**src/rtl/ref_buf_sched.sv**
```systemverilog
// Ping-pong reference-window buffer scheduler: DMA fills one bank while the PE array drains the other.
// Optional PE-side stall counter enabled by defining REF_SCHED_PERF_EN.
module ref_buf_sched #(
  parameter int ROW_NUM = 64,
  parameter int COL_NUM = 32,
  parameter int RW      = 6,
  parameter int CW      = 5
) (
  input  logic          clk,
  input  logic          rst_n,
  input  logic          start,
  input  logic          wr_req,
  output logic          wr_ack,
  output logic          wr_bank,
  output logic [RW-1:0] wr_addr,
  input  logic          pe_ready,
  output logic          rd_en,
  output logic          rd_bank,
  output logic [RW-1:0] rd_addr,
  output logic          strip_start,
  output logic [CW-1:0] col_idx,
  output logic          busy,
  output logic          done,
  output logic [15:0]   stall_cnt
);

  typedef enum logic [1:0] {
    IDLE  = 2'd0,
    PRIME = 2'd1,
    RUN   = 2'd2,
    DONE  = 2'd3
  } state_t;

  localparam logic [RW-1:0] ROW_LAST = RW'(ROW_NUM - 1);
  localparam logic [CW-1:0] COL_LAST = CW'(COL_NUM - 1);
  localparam logic [CW:0]   LOAD_MAX = (CW+1)'(COL_NUM);

  state_t        state_r, state_s;
  logic [CW:0]   load_cnt_r;
  logic [RW-1:0] wr_row_r, rd_row_r;
  logic [CW-1:0] col_cnt_r;
  logic [1:0]    full_r, full_s;
  logic          wr_bank_r, rd_ptr_r;
  logic          done_r;
  logic          wr_ok_s, wr_ack_s, wr_last_s, rd_issue_s, rd_last_s;

  // Write handshake: PRIME only fills bank 0, so the toggle to bank 1 waits for RUN.
  always_comb begin
    wr_ok_s    = (state_r == RUN) || ((state_r == PRIME) && !wr_bank_r);
    wr_ack_s   = wr_req && wr_ok_s && !full_r[wr_bank_r] && (load_cnt_r < LOAD_MAX);
    wr_last_s  = wr_ack_s && (wr_row_r == ROW_LAST);
    rd_issue_s = (state_r == RUN) && full_r[rd_ptr_r] && pe_ready;
    rd_last_s  = rd_issue_s && (rd_row_r == ROW_LAST);
  end

  // Bank full flags: writer sets, reader clears; the two always target opposite banks.
  always_comb begin
    full_s = full_r;
    if (wr_last_s) begin
      full_s[wr_bank_r] = 1'b1;
    end else begin
      full_s = full_s;
    end
    if (rd_last_s) begin
      full_s[rd_ptr_r] = 1'b0;
    end else begin
      full_s = full_s;
    end
  end

  // Next-state logic.
  always_comb begin
    state_s = state_r;
    case (state_r)
      IDLE: begin
        if (start) begin
          state_s = PRIME;
        end else begin
          state_s = IDLE;
        end
      end
      PRIME: begin
        if (full_r[0]) begin
          state_s = RUN;
        end else begin
          state_s = PRIME;
        end
      end
      RUN: begin
        if (rd_last_s && (col_cnt_r == COL_LAST)) begin
          state_s = DONE;
        end else begin
          state_s = RUN;
        end
      end
      DONE:    state_s = IDLE;
      default: state_s = IDLE;
    endcase
  end

  // State register.
  always_ff @(posedge clk or negedge rst_n) begin
    if (!rst_n) begin
      state_r <= IDLE;
    end else begin
      state_r <= state_s;
    end
  end

  // Write/read pointers, bank flags and registered read-side outputs.
  always_ff @(posedge clk or negedge rst_n) begin
    if (!rst_n) begin
      load_cnt_r  <= '0;
      wr_row_r    <= '0;
      rd_row_r    <= '0;
      col_cnt_r   <= '0;
      full_r      <= 2'b00;
      wr_bank_r   <= 1'b0;
      rd_ptr_r    <= 1'b0;
      rd_en       <= 1'b0;
      rd_bank     <= 1'b0;
      rd_addr     <= '0;
      strip_start <= 1'b0;
      col_idx     <= '0;
    end else if (state_r == IDLE) begin
      load_cnt_r  <= '0;
      wr_row_r    <= '0;
      rd_row_r    <= '0;
      col_cnt_r   <= '0;
      full_r      <= 2'b00;
      wr_bank_r   <= 1'b0;
      rd_ptr_r    <= 1'b0;
      rd_en       <= 1'b0;
      rd_bank     <= 1'b0;
      rd_addr     <= '0;
      strip_start <= 1'b0;
      col_idx     <= '0;
    end else begin
      full_r      <= full_s;
      rd_en       <= rd_issue_s;
      strip_start <= rd_issue_s && (rd_row_r == '0);
      if (wr_last_s) begin
        wr_row_r   <= '0;
        wr_bank_r  <= ~wr_bank_r;
        load_cnt_r <= load_cnt_r + 1'b1;
      end else if (wr_ack_s) begin
        wr_row_r <= wr_row_r + 1'b1;
      end
      // Read outputs keep their last value across stalls.
      if (rd_issue_s) begin
        rd_addr <= rd_row_r;
        rd_bank <= rd_ptr_r;
        col_idx <= col_cnt_r;
        if (rd_last_s) begin
          rd_row_r <= '0;
          rd_ptr_r <= ~rd_ptr_r;
          if (col_cnt_r != COL_LAST) begin
            col_cnt_r <= col_cnt_r + 1'b1;
          end
        end else begin
          rd_row_r <= rd_row_r + 1'b1;
        end
      end
    end
  end

  // Completion pulse lands one cycle after the final read strobe.
  always_ff @(posedge clk or negedge rst_n) begin
    if (!rst_n) begin
      done_r <= 1'b0;
    end else begin
      done_r <= (state_r == DONE);
    end
  end

  assign wr_ack  = wr_ack_s;
  assign wr_bank = wr_bank_r;
  assign wr_addr = wr_row_r;
  assign busy    = (state_r != IDLE);
  assign done    = done_r;

`ifdef REF_SCHED_PERF_EN
  logic [15:0] stall_cnt_r;

  // Saturating count of RUN cycles that produce no read strobe.
  always_ff @(posedge clk or negedge rst_n) begin
    if (!rst_n) begin
      stall_cnt_r <= 16'h0000;
    end else if ((state_r == IDLE) && start) begin
      stall_cnt_r <= 16'h0000;
    end else if ((state_r == RUN) && !rd_issue_s && (stall_cnt_r != 16'hFFFF)) begin
      stall_cnt_r <= stall_cnt_r + 16'h0001;
    end
  end

  assign stall_cnt = stall_cnt_r;
`else
  assign stall_cnt = 16'h0000;
`endif

endmodule

```
**config.mk**
```make
export PLATFORM = asap7
export DESIGN_NAME = ref_buf_sched
export DESIGN_NICKNAME = d
export VERILOG_FILES = /design/src/rtl/ref_buf_sched.sv
export SDC_FILE = /design/constraint.sdc
export NUM_CORES = 1
export LEC_CHECK = 0
export ABC_AREA = 1
export BUFFER_PORTS_ARGS = -buffer_cell BUFx2_ASAP7_75t_R
export CAP_MARGIN = 20
export CORE_MARGIN = 2
export CORE_UTILIZATION = 40
export CORNER = WC
export DETAILED_ROUTE_END_ITERATION = 12
export RECOVER_POWER = 100
export SLEW_MARGIN = 20
export SYNTH_ARGS = -nofsm -noshare
export SYNTH_HDL_FRONTEND = slang
export SYNTH_SLANG_ARGS = --single-unit
```
**constraint.sdc**
```tcl
# times in ps, capacitances in fF
create_clock -name clk -period 1170 [get_ports clk]
set_clock_uncertainty 15 [all_clocks]
set_input_delay 117 -clock clk [delete_from_list [all_inputs] [get_ports clk]]
set_output_delay 117 -clock clk [all_outputs]
set_load 2 [all_outputs]
```
## Yosys cells after proc, flatten, opt, wreduce, memory -nomap -nowiden

Index checks and enable logic that the tools add are counted.
W data, S select, Z words.

- $add $sub $neg: 4
- $lt $le $gt $ge: 5
- Eq/ne operators: 7
- Muxes and demuxes: 40
- Bitwise gates (word level): 5
- Reductions and logical operators: 25

Operator list:

| operator | number |
|---|---|
| $mux W6 | 10 |
| $mux W5 | 6 |
| $add A6 B1 Y6 const B | 3 |
| $mux W1 | 17 |
| $eq A6 B6 Y1 const B | 2 |
| $logic_and A1 B1 Y1 | 12 |
| $reduce_bool A2 Y1 | 5 |
| $mux W2 | 4 |
| $pmux W2 S4 | 1 |
| $logic_not A6 Y1 | 1 |
| $lt A6 B6 Y1 const B | 1 |
| $add A5 B1 Y5 const B | 1 |
| $eq A5 B5 Y1 const B | 1 |
| $ne A5 B5 Y1 const B | 1 |
| $eq A2 B2 Y1 const B | 2 |
| $lt A1 B2 Y1 const B | 2 |
| $reduce_and A3 Y1 | 1 |
| $reduce_bool A3 Y1 | 1 |
| $and A2 B2 Y2 | 1 |
| $demux W1 S1 | 2 |
| $eq A2 B1 Y1 const B | 1 |
| $ge A1 B1 Y1 const B | 2 |
| $logic_not A1 Y1 | 2 |
| $logic_not A2 Y1 | 1 |
| other kinds (5) | 6 |

- Flip-flop bits (word level): 44
- Input port bits: 5
- Output and inout port bits: 40
- Logic and storage cells: 100

## Logic depth before layout (Yosys ltp)

Gate-level depths: netlist (run 1).

- Depth after elaboration: 11
- Mapped depth: 9
- Gate-level depth less buffers: 8

## Least setup slack after synthesis (run 1)

Ideal clock, no wire load.

- Path kind: reg-to-reg
- Start: register state_r[0]
- End: register load_cnt_r[2]
- Data arrival time: 359.0 ps
- Data required time: 1118.2 ps
- Setup slack: 759.2 ps
- Cell stages (with the launch flop): 10
- Cell sequence: DFFASRHQNx1 -> INVx4 -> NOR2x2 -> INVx3 -> OAI21x1 -> AND2x4 -> BUFx12f -> AOI21x1 -> NAND2x1 -> NAND2x1

- Longest elaborated chain between the ends: 8
- Elaborated cells between the ends (all ways): 11
- Classes of those cells: eq/ne: 2; mux: 1; reduce/logical: 8

RTL lines:

| item | line | RTL |
|---|---|---|
| from (decl) | 38 | `state_t state_r, state_s;` |
| from (signal assigned) | 106 | `state_r <= state_s;` |
| $eq A2 B1 Y1 | 49 | `wr_ok_s = (state_r == RUN) \|\| ((state_r == PRIME) && !wr_bank_r);` |
| $logic_and A1 B1 Y1 | 49 |  |
| $logic_or A1 B1 Y1 (*) | 49 |  |
| $logic_and A1 B1 Y1 (*) (3 in a row) | 50 | `wr_ack_s = wr_req && wr_ok_s && !full_r[wr_bank_r] && (load_cnt_r < LOAD_MAX);` |
| named net wr_ack | 13 | `output logic wr_ack,` |
| $logic_and A1 B1 Y1 (*) | 51 | `wr_last_s = wr_ack_s && (wr_row_r == ROW_LAST);` |
| $reduce_bool A2 Y1 (no line) (*) | - |  |
| to (signal assigned) | 145 | `load_cnt_r <= load_cnt_r + 1'b1;` |
| to (decl) | 39 | `logic [CW:0] load_cnt_r;` |

The timed path passes the listed nets; every way through them passes the cells marked *.
A chain may end at the register's enable or synchronous reset.

## Worst setup path after layout (run 1)

- Start: register wr_bank_r, in the netlist wr_bank
- End: output wr_ack

- Longest elaborated chain between the ends: 6
- Elaborated cells between the ends (all ways): 9
- Classes of those cells: mux: 2; reduce/logical: 7

RTL lines:

| item | line | RTL |
|---|---|---|
| from (decl) | 43 | `logic wr_bank_r, rd_ptr_r;` |
| from (signal assigned) | 144 | `wr_bank_r <= ~wr_bank_r;` |
| $logic_not A1 Y1 | 49 |  |
| $logic_and A1 B1 Y1 | 49 |  |
| $logic_or A1 B1 Y1 | 49 |  |
| $logic_and A1 B1 Y1 | 50 |  |
| $logic_and A1 B1 Y1 (*) (2 in a row) | 50 |  |
| to (decl) | 13 |  |

Mark *: on every way between the ends. The rest lies on a longest branch, timed or not. The select of a mux whose other input is x is not followed.

==> flow_metrics.env, run 1 <==
export IMPL_finish_cell_count_without_fillers=401
export IMPL_total_clock_buffers_created_by_cts=5
export IMPL_max_cap_violations=0
export IMPL_seq_area_frac_synth=0.457
export IMPL_sequentialPowerShare=0.406
export IMPL_post_synth_num_cell_types=30
export IMPL_max_freq_mhz=1830
export IMPL_ff2ff_path_depth=7
export IMPL_timing_critical_path_to_type="output port"
export IMPL_detail_route_vias_per_cell=5.51
export IMPL_worst_ep_arrival_time_ps=415
export IMPL_worst_path_buf_inv=2
export IMPL_overflow=0
export IMPL_dieWidth_microns=13.5
export IMPL_report_final_hold_viol_count=0
export IMPL_outcome="complete, no violations"
export IMPL_synth_simple_area_share=0.232
export IMPL_fp_dieArea_sq_um=184
export IMPL_ctsLongestPathBuffers=2
export IMPL_syn_avg_cell_area_sq_um=0.141
export IMPL_synth_top_cell_by_area="DFFASRHQNx1_ASAP7_75t_R"
export IMPL_synth_comb_area_leader="simple AND/OR/NAND/NOR gates"
export IMPL_drt_initial_drc_count=42
export IMPL_critical_path_slowest_cell="DFFASRHQNx1_ASAP7_75t_R"
export IMPL_total_leakage_power_nw=388
export IMPL_area_growth_pct=14.6
export IMPL_yosys_warnings=1
export IMPL_syn_instance_count=259
export IMPL_clkLatencyLatePin_ps=84
export IMPL_setup_ws_ps=623
export IMPL_max_stage_delay_ps=129
export IMPL_power_switching_share=0.414
export IMPL_route_detailed_drc=0
export IMPL_routedWlPerCell_microns=1.61
export IMPL_detailroute_via_count=2210
export IMPL_postCtsHoldBufs=0
export IMPL_wl_m2_microns=262
export IMPL_critical_path_depth=4
export IMPL_layout_cells_most_common_list="48 x INVx1_ASAP7_75t_R, 44 x DFFASRHQNx1_ASAP7_75t_R, 44 x TIEHIx1_ASAP7_75t_R"
export IMPL_hold_crit_class="primary input to asynchronous set/reset pin"
export IMPL_layout_commonest_cell="INVx1_ASAP7_75t_R"
export IMPL_worstPathCellList="INVx1, OAI21x1, AND2x2, BUFx2"
export IMPL_max_vdd_ir_drop_mv=0.580
export IMPL_yosysTopAreaCellShare=0.457
export IMPL_coreArea_sq_um=86.8
export IMPL_dr_pass1_iters=3
export IMPL_synth_xor_area_share=0.0220
export IMPL_place_port_buffers=28
export IMPL_largest_net_degree_at_the_start_of_global_routing=26
export IMPL_dp_cells=393
export IMPL_tritoncts_num_sinks=44
export IMPL_gp_routability_congestion=0.554
export IMPL_cp_start_kind="register"
export IMPL_internal_power_w=0.0000366
export IMPL_globalRouteTotalUtil=0.0441
export IMPL_postCtsSetupRepairBufs=0
export IMPL_dr_wl_m4_microns=46
export IMPL_synthAdderAreaFrac=0
export IMPL_detailed_place_hpwl_microns=496
export IMPL_critPathTopFamily="flip-flops"
export IMPL_first_pass_grt_wire_length_microns=1050
export IMPL_m3_wirelength_microns=310
export IMPL_route_final_wire_length_microns=644
export IMPL_place_ws_ps=719
export IMPL_worst_hold_slack_ps=26.2
export IMPL_cts_tree="done"
export IMPL_crit_path_required_time_ps=1038
export IMPL_starting_density_of_the_core=0.420
export IMPL_rsz0062_at_grt="false"
export IMPL_power_density_cell_area_nw_per_um2=1510
export IMPL_synth_compound_area_share=0.173
export IMPL_period_minus_slack_ps=547
export IMPL_ioPinCount=45
export IMPL_fin_crit_sh=0.468
export IMPL_worst_path_max_fanout=10
export IMPL_syn_cell_area_sq_um=36.5
export IMPL_comb_power_share=0.300
export IMPL_final_antenna_net_count=0
export IMPL_postSynthRegisterBits=44
export IMPL_post_route_cells_drive_above_1_share=0.165
export IMPL_nNetsFinal=337
export IMPL_insertedDiodeCount=0
export IMPL_setup_violations=0
export IMPL_clock_power_share=0.295
export IMPL_cts_resized=0
export IMPL_max_slew_margin_rel=0.175
export IMPL_synth_top_cells_by_area="DFFASRHQNx1_ASAP7_75t_R 46%, NAND2x1_ASAP7_75t_R 8.9%, INVx1_ASAP7_75t_R 5.4%"
export IMPL_worst_setup_path_category="register to output port"
export IMPL_rows=34
export IMPL_htree_num_levels=2
export IMPL_clkTransAtPathRegs_ps=65
export IMPL_first_global_vias=2120
export IMPL_netSwitchingPower_w=0.0000261
export IMPL_dieHeight_microns=13.5
export IMPL_tns_ps=0
export IMPL_drv_slew=0
export IMPL_cts_root_buf="BUFx2_ASAP7_75t_R"
export IMPL_tightest_slew_ps=264
-- cells in the mapped netlist, drive strengths merged --
master / n
AND3: 7
NAND2: 37
NOR2: 18
TIELO: 1
BUF: 22
DFFASRHQN: 44
AND2: 5
AO22: 13
NOR3: 3
XNOR2: 1
INV: 50
AOI21: 10
OR3: 1
OA21: 4
AO21: 10
AND4: 2
AOI211: 3
TIEHI: 1
NAND3: 9
OAI21: 14
XOR2: 4
-- power by group through the flow --
stage | Combinational (W) | Clock, W | Sequential (W)
floorplan | 0.0000167 | 0 | 0.0000263
global placement | 0.0000195 | 0 | 0.0000266
detailed placement | 0.0000196 | 0 | 0.0000265
CTS | 0.0000197 | 0.0000190 | 0.0000259
global route | 0.0000204 | 0.0000203 | 0.0000258
finish | 0.0000189 | 0.0000186 | 0.0000256
-- flip-flops by register name, summed over array words and instances, names as in the netlist, 2 cells and up --
| name | cells |
|---|---|
| col_cnt_r | 5 |
| col_idx | 5 |
| full_r | 2 |
| load_cnt_r | 6 |
| rd_addr | 6 |
| rd_row_r | 6 |
| state_r | 2 |
| wr_addr | 6 |
-- layer usage --
metal  global-route usage  share of wire  vias to the layer above
M1                      -              -                      881
M5                 0.0123          0.037                        0
M6                      0              0                        0
M2                 0.0987           0.41                     1207
M4                 0.0177          0.071                       33
M3                 0.0867           0.48                       89
M7                      0              0                        -
-- final timing paths --
path | from | to | slack (ps)
min in group clk | start | state_r[0]$_DFF_PN0_ | 75
worst max register to register | state_r[0]$_DFF_PN0_ | rd_ptr_r$_DFFE_PN0P_ | 648
worst min-delay path | rst_n | load_cnt_r[1]$_DFFE_PN0P_ | 26
max in group asynchronous | rst_n | rd_addr[2]$_DFFE_PN0P_ | 949
worst min register to register | wr_addr[1]$_DFFE_PN0P_ | wr_addr[1]$_DFFE_PN0P_ | 78
worst max-delay path | wr_bank$_DFFE_PN0P_ | wr_ack | 623
-- kinds of logic after synthesis --
| family | count (synthesis) |
|---|---|
| AND/OR/NAND/NOR | 82 |
| buffers and inverters | 72 |
| AO/OA/AOI/OAI | 54 |
| flip-flops | 44 |
| XOR/XNOR | 5 |
| other | 2 |
-- stage by stage --
step                power (W)  area (sq um)   util
floorplan           0.0000430          39.0      -
global placement    0.0000461          41.4  0.477
detailed placement  0.0000461          41.4  0.477
CTS                 0.0000646          42.1  0.485
global route        0.0000665          41.8  0.482
finish              0.0000631          41.8  0.482
-- layout make-up --
class / count / area [sq um]
Clock buffer: 6 / 0.569
Clock inverter: 2 / 0.160
Fill cell: 514 / 45.0
Inverter: 50 / 2.26
Multi-Input combinational cell: 141 / 15.3
Sequential cell: 44 / 16.7
Tap cell: 68 / 1.98
Tie cell: 60 / 2.62
Timing Repair Buffer: 30 / 2.19
Note: power is estimated with default switching activity, not from simulation.
==> inputs of run 2 (changes only) <==
Clock period 1170 ps to 490 ps, I/O delays scaled along.
==> flow_metrics.env, run 2 (synthesis gave the netlist of run 1 again) <==
export IMPL_outcome="complete, no violations"
export IMPL_tightest_slew_ps=216
export IMPL_cts_tree="done"
export IMPL_rows=34
export IMPL_setup_violations=0
export IMPL_netSwitchingPower_w=0.0000633
export IMPL_coreArea_sq_um=86.8
export IMPL_detailroute_via_count=2279
export IMPL_detailed_place_hpwl_microns=502
export IMPL_total_leakage_power_nw=413
export IMPL_max_cap_violations=0
export IMPL_power_switching_share=0.398
export IMPL_groute_layer_m2_usage=0.0986
export IMPL_worst_ep_arrival_time_ps=396
export IMPL_htree_num_levels=2
export IMPL_clkTransAtPathRegs_ps=65
export IMPL_comb_power_share=0.295
export IMPL_starting_density_of_the_core=0.420
export IMPL_rsz0062_at_grt="false"
export IMPL_detail_route_vias_per_cell=5.53
export IMPL_dr_wl_m4_microns=38
export IMPL_clock_power_share=0.320
export IMPL_dieHeight_microns=13.5
export IMPL_place_ws_ps=56.6
export IMPL_report_final_hold_viol_count=0
export IMPL_fill_cell_instance_count_of_the_final_layout=456
export IMPL_route_final_wire_length_microns=647
export IMPL_tns_ps=0
export IMPL_multiInputGateArea_sq_um=15.5
export IMPL_layout_cells_most_common_list="47 x INVx1_ASAP7_75t_R, 46 x BUFx2_ASAP7_75t_R, 44 x DFFASRHQNx1_ASAP7_75t_R, 44 x TIEHIx1_ASAP7_75t_R, 37 x NAND2x1_ASAP7_75t_R"
export IMPL_grt_busiest_layer="M2"
export IMPL_ioPinCount=45
export IMPL_layout_commonest_cell="INVx1_ASAP7_75t_R"
export IMPL_drv_slew=0
export IMPL_design_power_total_w=0.000159
export IMPL_first_pass_grt_wire_length_microns=1060
export IMPL_setup_ws_ps=30.0
export IMPL_place_port_buffers=28
export IMPL_dieWidth_microns=13.5
export IMPL_drt_initial_drc_count=74
export IMPL_cts_root_buf="BUFx2_ASAP7_75t_R"
export IMPL_dr_pass1_iters=2
export IMPL_post_route_cells_drive_above_1_share=0.198
export IMPL_internal_power_w=0.0000953
export IMPL_timing_critical_path_to_type="output port"
export IMPL_cp_start_kind="register"
export IMPL_overflow=0
export IMPL_crit_path_required_time_ps=426
export IMPL_max_freq_mhz=2170
export IMPL_sequentialPowerShare=0.385
export IMPL_routedWlPerCell_microns=1.57
export IMPL_insertedDiodeCount=0
export IMPL_route_detailed_drc=0
export IMPL_gp_routability_congestion=0.560
export IMPL_grt_m4_usage=0.0183
export IMPL_nNetsFinal=348
export IMPL_worst_setup_path_category="register to output port"
export IMPL_gr_usage_m3=0.0870
export IMPL_largest_net_degree_at_the_start_of_global_routing=32
export IMPL_first_global_vias=2096
export IMPL_total_clock_buffers_created_by_cts=5
export IMPL_globalRouteTotalUtil=0.0443
export IMPL_max_vdd_ir_drop_mv=1.45
export IMPL_max_slew_margin_rel=0.325
export IMPL_cts_resized=0
export IMPL_worst_path_max_fanout=10
export IMPL_clkLatencyLatePin_ps=86
export IMPL_power_density_cell_area_nw_per_um2=3700
export IMPL_ctsLongestPathBuffers=2
export IMPL_tritoncts_num_sinks=44
export IMPL_final_util=0.495
export IMPL_seqCellArea_sq_um=16.7
export IMPL_fin_crit_sh=0.939
export IMPL_hold_crit_class="primary input to asynchronous set/reset pin"
export IMPL_period_minus_slack_ps=460
export IMPL_fp_dieArea_sq_um=184
export IMPL_m3_wirelength_microns=317
export IMPL_area_growth_pct=17.8
export IMPL_final_antenna_net_count=0
export IMPL_wl_m2_microns=264
[run 2: changes by cell type in the layout (fill, tap and decap cells not counted)]
| cell | previous run | this run |
|---|---|---|
| NOR2x2_ASAP7_75t_R | 0 | 1 |
| BUFx10_ASAP7_75t_R | 1 | 2 |
| INVx2_ASAP7_75t_R | 0 | 1 |
| INVx3_ASAP7_75t_R | 2 | 1 |
| BUFx2_ASAP7_75t_R | 35 | 46 |
| AND2x6_ASAP7_75t_R | 0 | 1 |
| INVx1_ASAP7_75t_R | 48 | 47 |
| INVx4_ASAP7_75t_R | 2 | 1 |
| AND2x4_ASAP7_75t_R | 0 | 1 |
| AND2x2_ASAP7_75t_R | 5 | 3 |
| NOR2x1_ASAP7_75t_R | 18 | 17 |
| INVx5_ASAP7_75t_R | 0 | 1 |
[run 2: path summary, 6_finish.rpt]
path / end / from / slack [ps] / cells past startpoint
worst min register to register: wr_addr[1]$_DFFE_PN0P_ / wr_addr[1]$_DFFE_PN0P_ / 77 / 1
worst max-delay path: wr_ack / state_r[0]$_DFF_PN0_ / 30 / 6
worst min-delay path: load_cnt_r[4]$_DFFE_PN0P_ / rst_n / 22 / 3
max in group asynchronous: wr_addr[4]$_DFFE_PN0P_ / rst_n / 280 / 4
min in group clk: state_r[0]$_DFF_PN0_ / start / 32 / 4
worst max register to register: rd_row_r[0]$_DFFE_PN0P_ / state_r[0]$_DFF_PN0_ / 41 / 8
[run 2: final cells by class]
type | count | area share
Sequential cell | 44 | 0.388
Multi-Input combinational cell | 141 | 0.362
Timing Repair Buffer | 41 | 0.0696
Tie cell | 60 | 0.0611
Inverter | 50 | 0.0530
Tap cell | 68 | 0.0462
Clock buffer | 7 | 0.0180
Clock inverter | 1 | 0.00238
[run 2: worst max-delay path: stages (launching register included)]
cell	delay, ps
DFFASRHQNx1_ASAP7_75t_R	131
INVx4_ASAP7_75t_R	22
NOR2x1_ASAP7_75t_R	31
INVx3_ASAP7_75t_R	17
OAI21x1_ASAP7_75t_R	22
AND2x4_ASAP7_75t_R	46
BUFx2_ASAP7_75t_R	41
[run 2: stage by stage]
| step | hold slack (ps) | std cells | instance area (sq um) |
|---|---|---|---|
| floorplan | 5.75 | 317 | 39.0 |
| global placement | 79.1 | 395 | 41.5 |
| detailed placement | 80.9 | 395 | 41.5 |
| CTS | 6.98 | 406 | 42.6 |
| global route | 20.8 | 412 | 43.0 |
| finish | 21.9 | 412 | 43.0 |
[run 2: timing repair]
| item | CTS | global route |
|---|---|---|
| hold buffers | 3 | 1 |
| endpoints found under the hold margin | 30 | 1 |
| endpoints found under the setup margin | 0 | 1 |
| setup buffers | 0 | 5 |
[run 2: power by group through the flow]
stage                     Sequential [W]  Clock (W)  Combinational (W)
after floorplan                0.0000628          0          0.0000394
after CTS                      0.0000616  0.0000518          0.0000470
final                          0.0000612  0.0000509          0.0000469
after detailed placement       0.0000633          0          0.0000464
after global placement         0.0000634          0          0.0000463
after global routing           0.0000616  0.0000546          0.0000503
[run 2: metal layers]
metal  vias to the layer above  part of all wire
M1                         903                 -
M2                        1272              0.41
M3                          72              0.49
M4                          32             0.059
M5                           0             0.040
M6                           0                 0
M7                           -                 0
==> inputs of run 3 (changes only) <==
Settings changed: CORE_UTILIZATION 40 to 52, PLACE_DENSITY set to 0.78.
==> flow_metrics.env, run 3 (synthesis gave the netlist of run 1 again) <==
export IMPL_max_stage_delay_ps=111
export IMPL_dieHeight_microns=12.4
export IMPL_worst_path_max_fanout=10
export IMPL_regToRegSetupSlack_ps=39
export IMPL_max_vdd_ir_drop_mv=1.19
export IMPL_dpl_instance_area_sq_um=41.2
export IMPL_cts_root_buf="BUFx2_ASAP7_75t_R"
export IMPL_detail_route_vias_per_cell=5.76
export IMPL_htree_num_levels=2
export IMPL_design_power_total_w=0.000150
export IMPL_finish_instance_area_sq_um=42.3
export IMPL_cts_tree="done"
export IMPL_area_growth_pct=16.0
export IMPL_first_global_vias=2137
export IMPL_fp_dieArea_sq_um=153
export IMPL_worst_ep_arrival_time_ps=405
export IMPL_detailed_place_hpwl_microns=479
export IMPL_worst_setup_path_category="register to output port"
export IMPL_critical_path_reg2reg_endpoint="rd_row_r[0]$_DFFE_PN0P_"
export IMPL_post_route_cells_drive_above_1_share=0.192
export IMPL_worst_path_buf_inv=4
export IMPL_starting_density_of_the_core=0.541
export IMPL_crit_path_required_time_ps=426
export IMPL_layout_commonest_cell="INVx1_ASAP7_75t_R"
export IMPL_route_final_wire_length_microns=619
export IMPL_final_util=0.628
export IMPL_fin_crit_sh=0.957
export IMPL_total_leakage_power_nw=404
export IMPL_nNetsFinal=343
export IMPL_ctsLongestPathBuffers=2
export IMPL_worstPathCellList="BUFx2, INVx4, NOR2x2, INVx3, OAI21x1, AND2x4, BUFx2"
export IMPL_routedWlPerCell_microns=1.55
export IMPL_rsz0062_at_grt="false"
export IMPL_critPathTopFamily="buffers and inverters"
export IMPL_tightest_slew_ps=169
export IMPL_first_pass_grt_wire_length_microns=1030
export IMPL_max_slew_margin_rel=0.471
export IMPL_dieWidth_microns=12.4
export IMPL_dr_pass1_iters=2
export IMPL_power_density_cell_area_nw_per_um2=3550
export IMPL_total_clock_buffers_created_by_cts=5
export IMPL_max_freq_mhz=2130
export IMPL_insertedDiodeCount=0
export IMPL_outcome="complete, no violations"
export IMPL_coreArea_sq_um=67.4
export IMPL_rows=30
export IMPL_critical_path_reg2reg_startpoint="state_r[1]$_DFF_PN0_"
export IMPL_ioPinCount=45
export IMPL_final_antenna_net_count=0
export IMPL_timing_critical_path_to_type="output port"
export IMPL_hold_crit_class="primary input to asynchronous set/reset pin"
export IMPL_place_port_buffers=28
export IMPL_period_minus_slack_ps=469
export IMPL_route_detailed_drc=0
export IMPL_cp_start_kind="register"
export IMPL_layout_cells_most_common_list="46 x INVx1_ASAP7_75t_R, 44 x DFFASRHQNx1_ASAP7_75t_R, 44 x TIEHIx1_ASAP7_75t_R"
export IMPL_overflow=0
export IMPL_drv_slew=0
export IMPL_cp_common_cell="BUFx2_ASAP7_75t_R"
export IMPL_setup_violations=0
export IMPL_globalRouteTotalUtil=0.0515
export IMPL_largest_net_degree_at_the_start_of_global_routing=26
export IMPL_clkTransAtPathRegs_ps=66
export IMPL_gp_routability_congestion=0.574
export IMPL_drt_initial_drc_count=61
export IMPL_clkLatencyLatePin_ps=84
export IMPL_tns_ps=0
export IMPL_max_cap_violations=0
export IMPL_detailroute_via_count=2298
export IMPL_fill_cell_instance_count_of_the_final_layout=395
export IMPL_report_final_hold_viol_count=0
export IMPL_tritoncts_num_sinks=44
export IMPL_critical_path_slowest_cell="DFFASRHQNx1_ASAP7_75t_R"
export IMPL_ff2ff_path_depth=8
==> run 3: changes by cell type in the layout (fill, tap and decap cells not counted), sizes merged <==
| cell | before | now |
|---|---|---|
| BUF | 48 | 42 |
| INV | 51 | 52 |
==> run 3: area by class of cell <==
class / instances / area [sq um] / share of cell area
inverter: 50 / 2.29 / 0.0541
clock buffer: 6 / 0.539 / 0.0128
tie: 60 / 2.62 / 0.0621
tap: 60 / 1.75 / 0.0414
timing repair buffer: 36 / 2.64 / 0.0624
sequential: 44 / 16.7 / 0.394
multi-input combinational: 141 / 15.6 / 0.369
clock inverter: 2 / 0.175 / 0.00414
==> run 3: power by group <==
part	internal [W]	total, W	switching (W)
clock network	0.0000155	0.0000430	0.0000275
registers	0.0000558	0.0000609	0.00000511
logic	0.0000162	0.0000462	0.0000297
==> run 3: tightest hold or removal path: cells and delay by family <==
| kind | cells | cell delay [ps] |
|---|---|---|
| buf+inv | 3 | 113 |
==> run 3: worst max path at each step <==
stage | slack (ps) | from | cells after the start | end
floorplan | 79 | state_r[0]$_DFF_PN0_ | 9 | load_cnt_r[2]$_DFFE_PN0P_
global placement | 64 | state_r[0]$_DFF_PN0_ | 8 | rd_row_r[0]$_DFFE_PN0P_
detailed placement | 56 | state_r[0]$_DFF_PN0_ | 8 | rd_row_r[0]$_DFFE_PN0P_
CTS | 4 | state_r[1]$_DFF_PN0_ | 4 | busy
global route | 3 | state_r[0]$_DFF_PN0_ | 7 | wr_ack
finish | 21 | state_r[0]$_DFF_PN0_ | 7 | wr_ack
==> run 3: layer usage <==
layer / wire (microns) / part of all wire / vias to the layer above / GRT usage
M1: - / - / 893 / -
M2: 228 / 0.37 / 1250 / 0.113
M3: 304 / 0.49 / 125 / 0.104
M4: 58 / 0.094 / 30 / 0.0160
M5: 28 / 0.045 / 0 / 0.0188
M6: 0 / 0 / 0 / 0
M7: 0 / 0 / - / 0
==> run 3: what timing repair did <==
item / in CTS / in global routing
hold buffers: 2 / 1
gates resized for setup: 0 / 1
endpoints found under the hold margin: 19 / 1
setup buffers: 2 / 0
setup endpoints to repair: 1 / 1
==> run 3: metrics by stage <==
stage | std cells | worst slack (ps) | hold WS (ps)
final | 399 | 21.3 | 2.82
after floorplan | 317 | 79.2 | 5.75
after global routing | 399 | 2.91 | 4.14
after global placement | 386 | 64.4 | 62.6
after detailed placement | 386 | 55.8 | 62.5
after CTS | 398 | 3.98 | 1.21
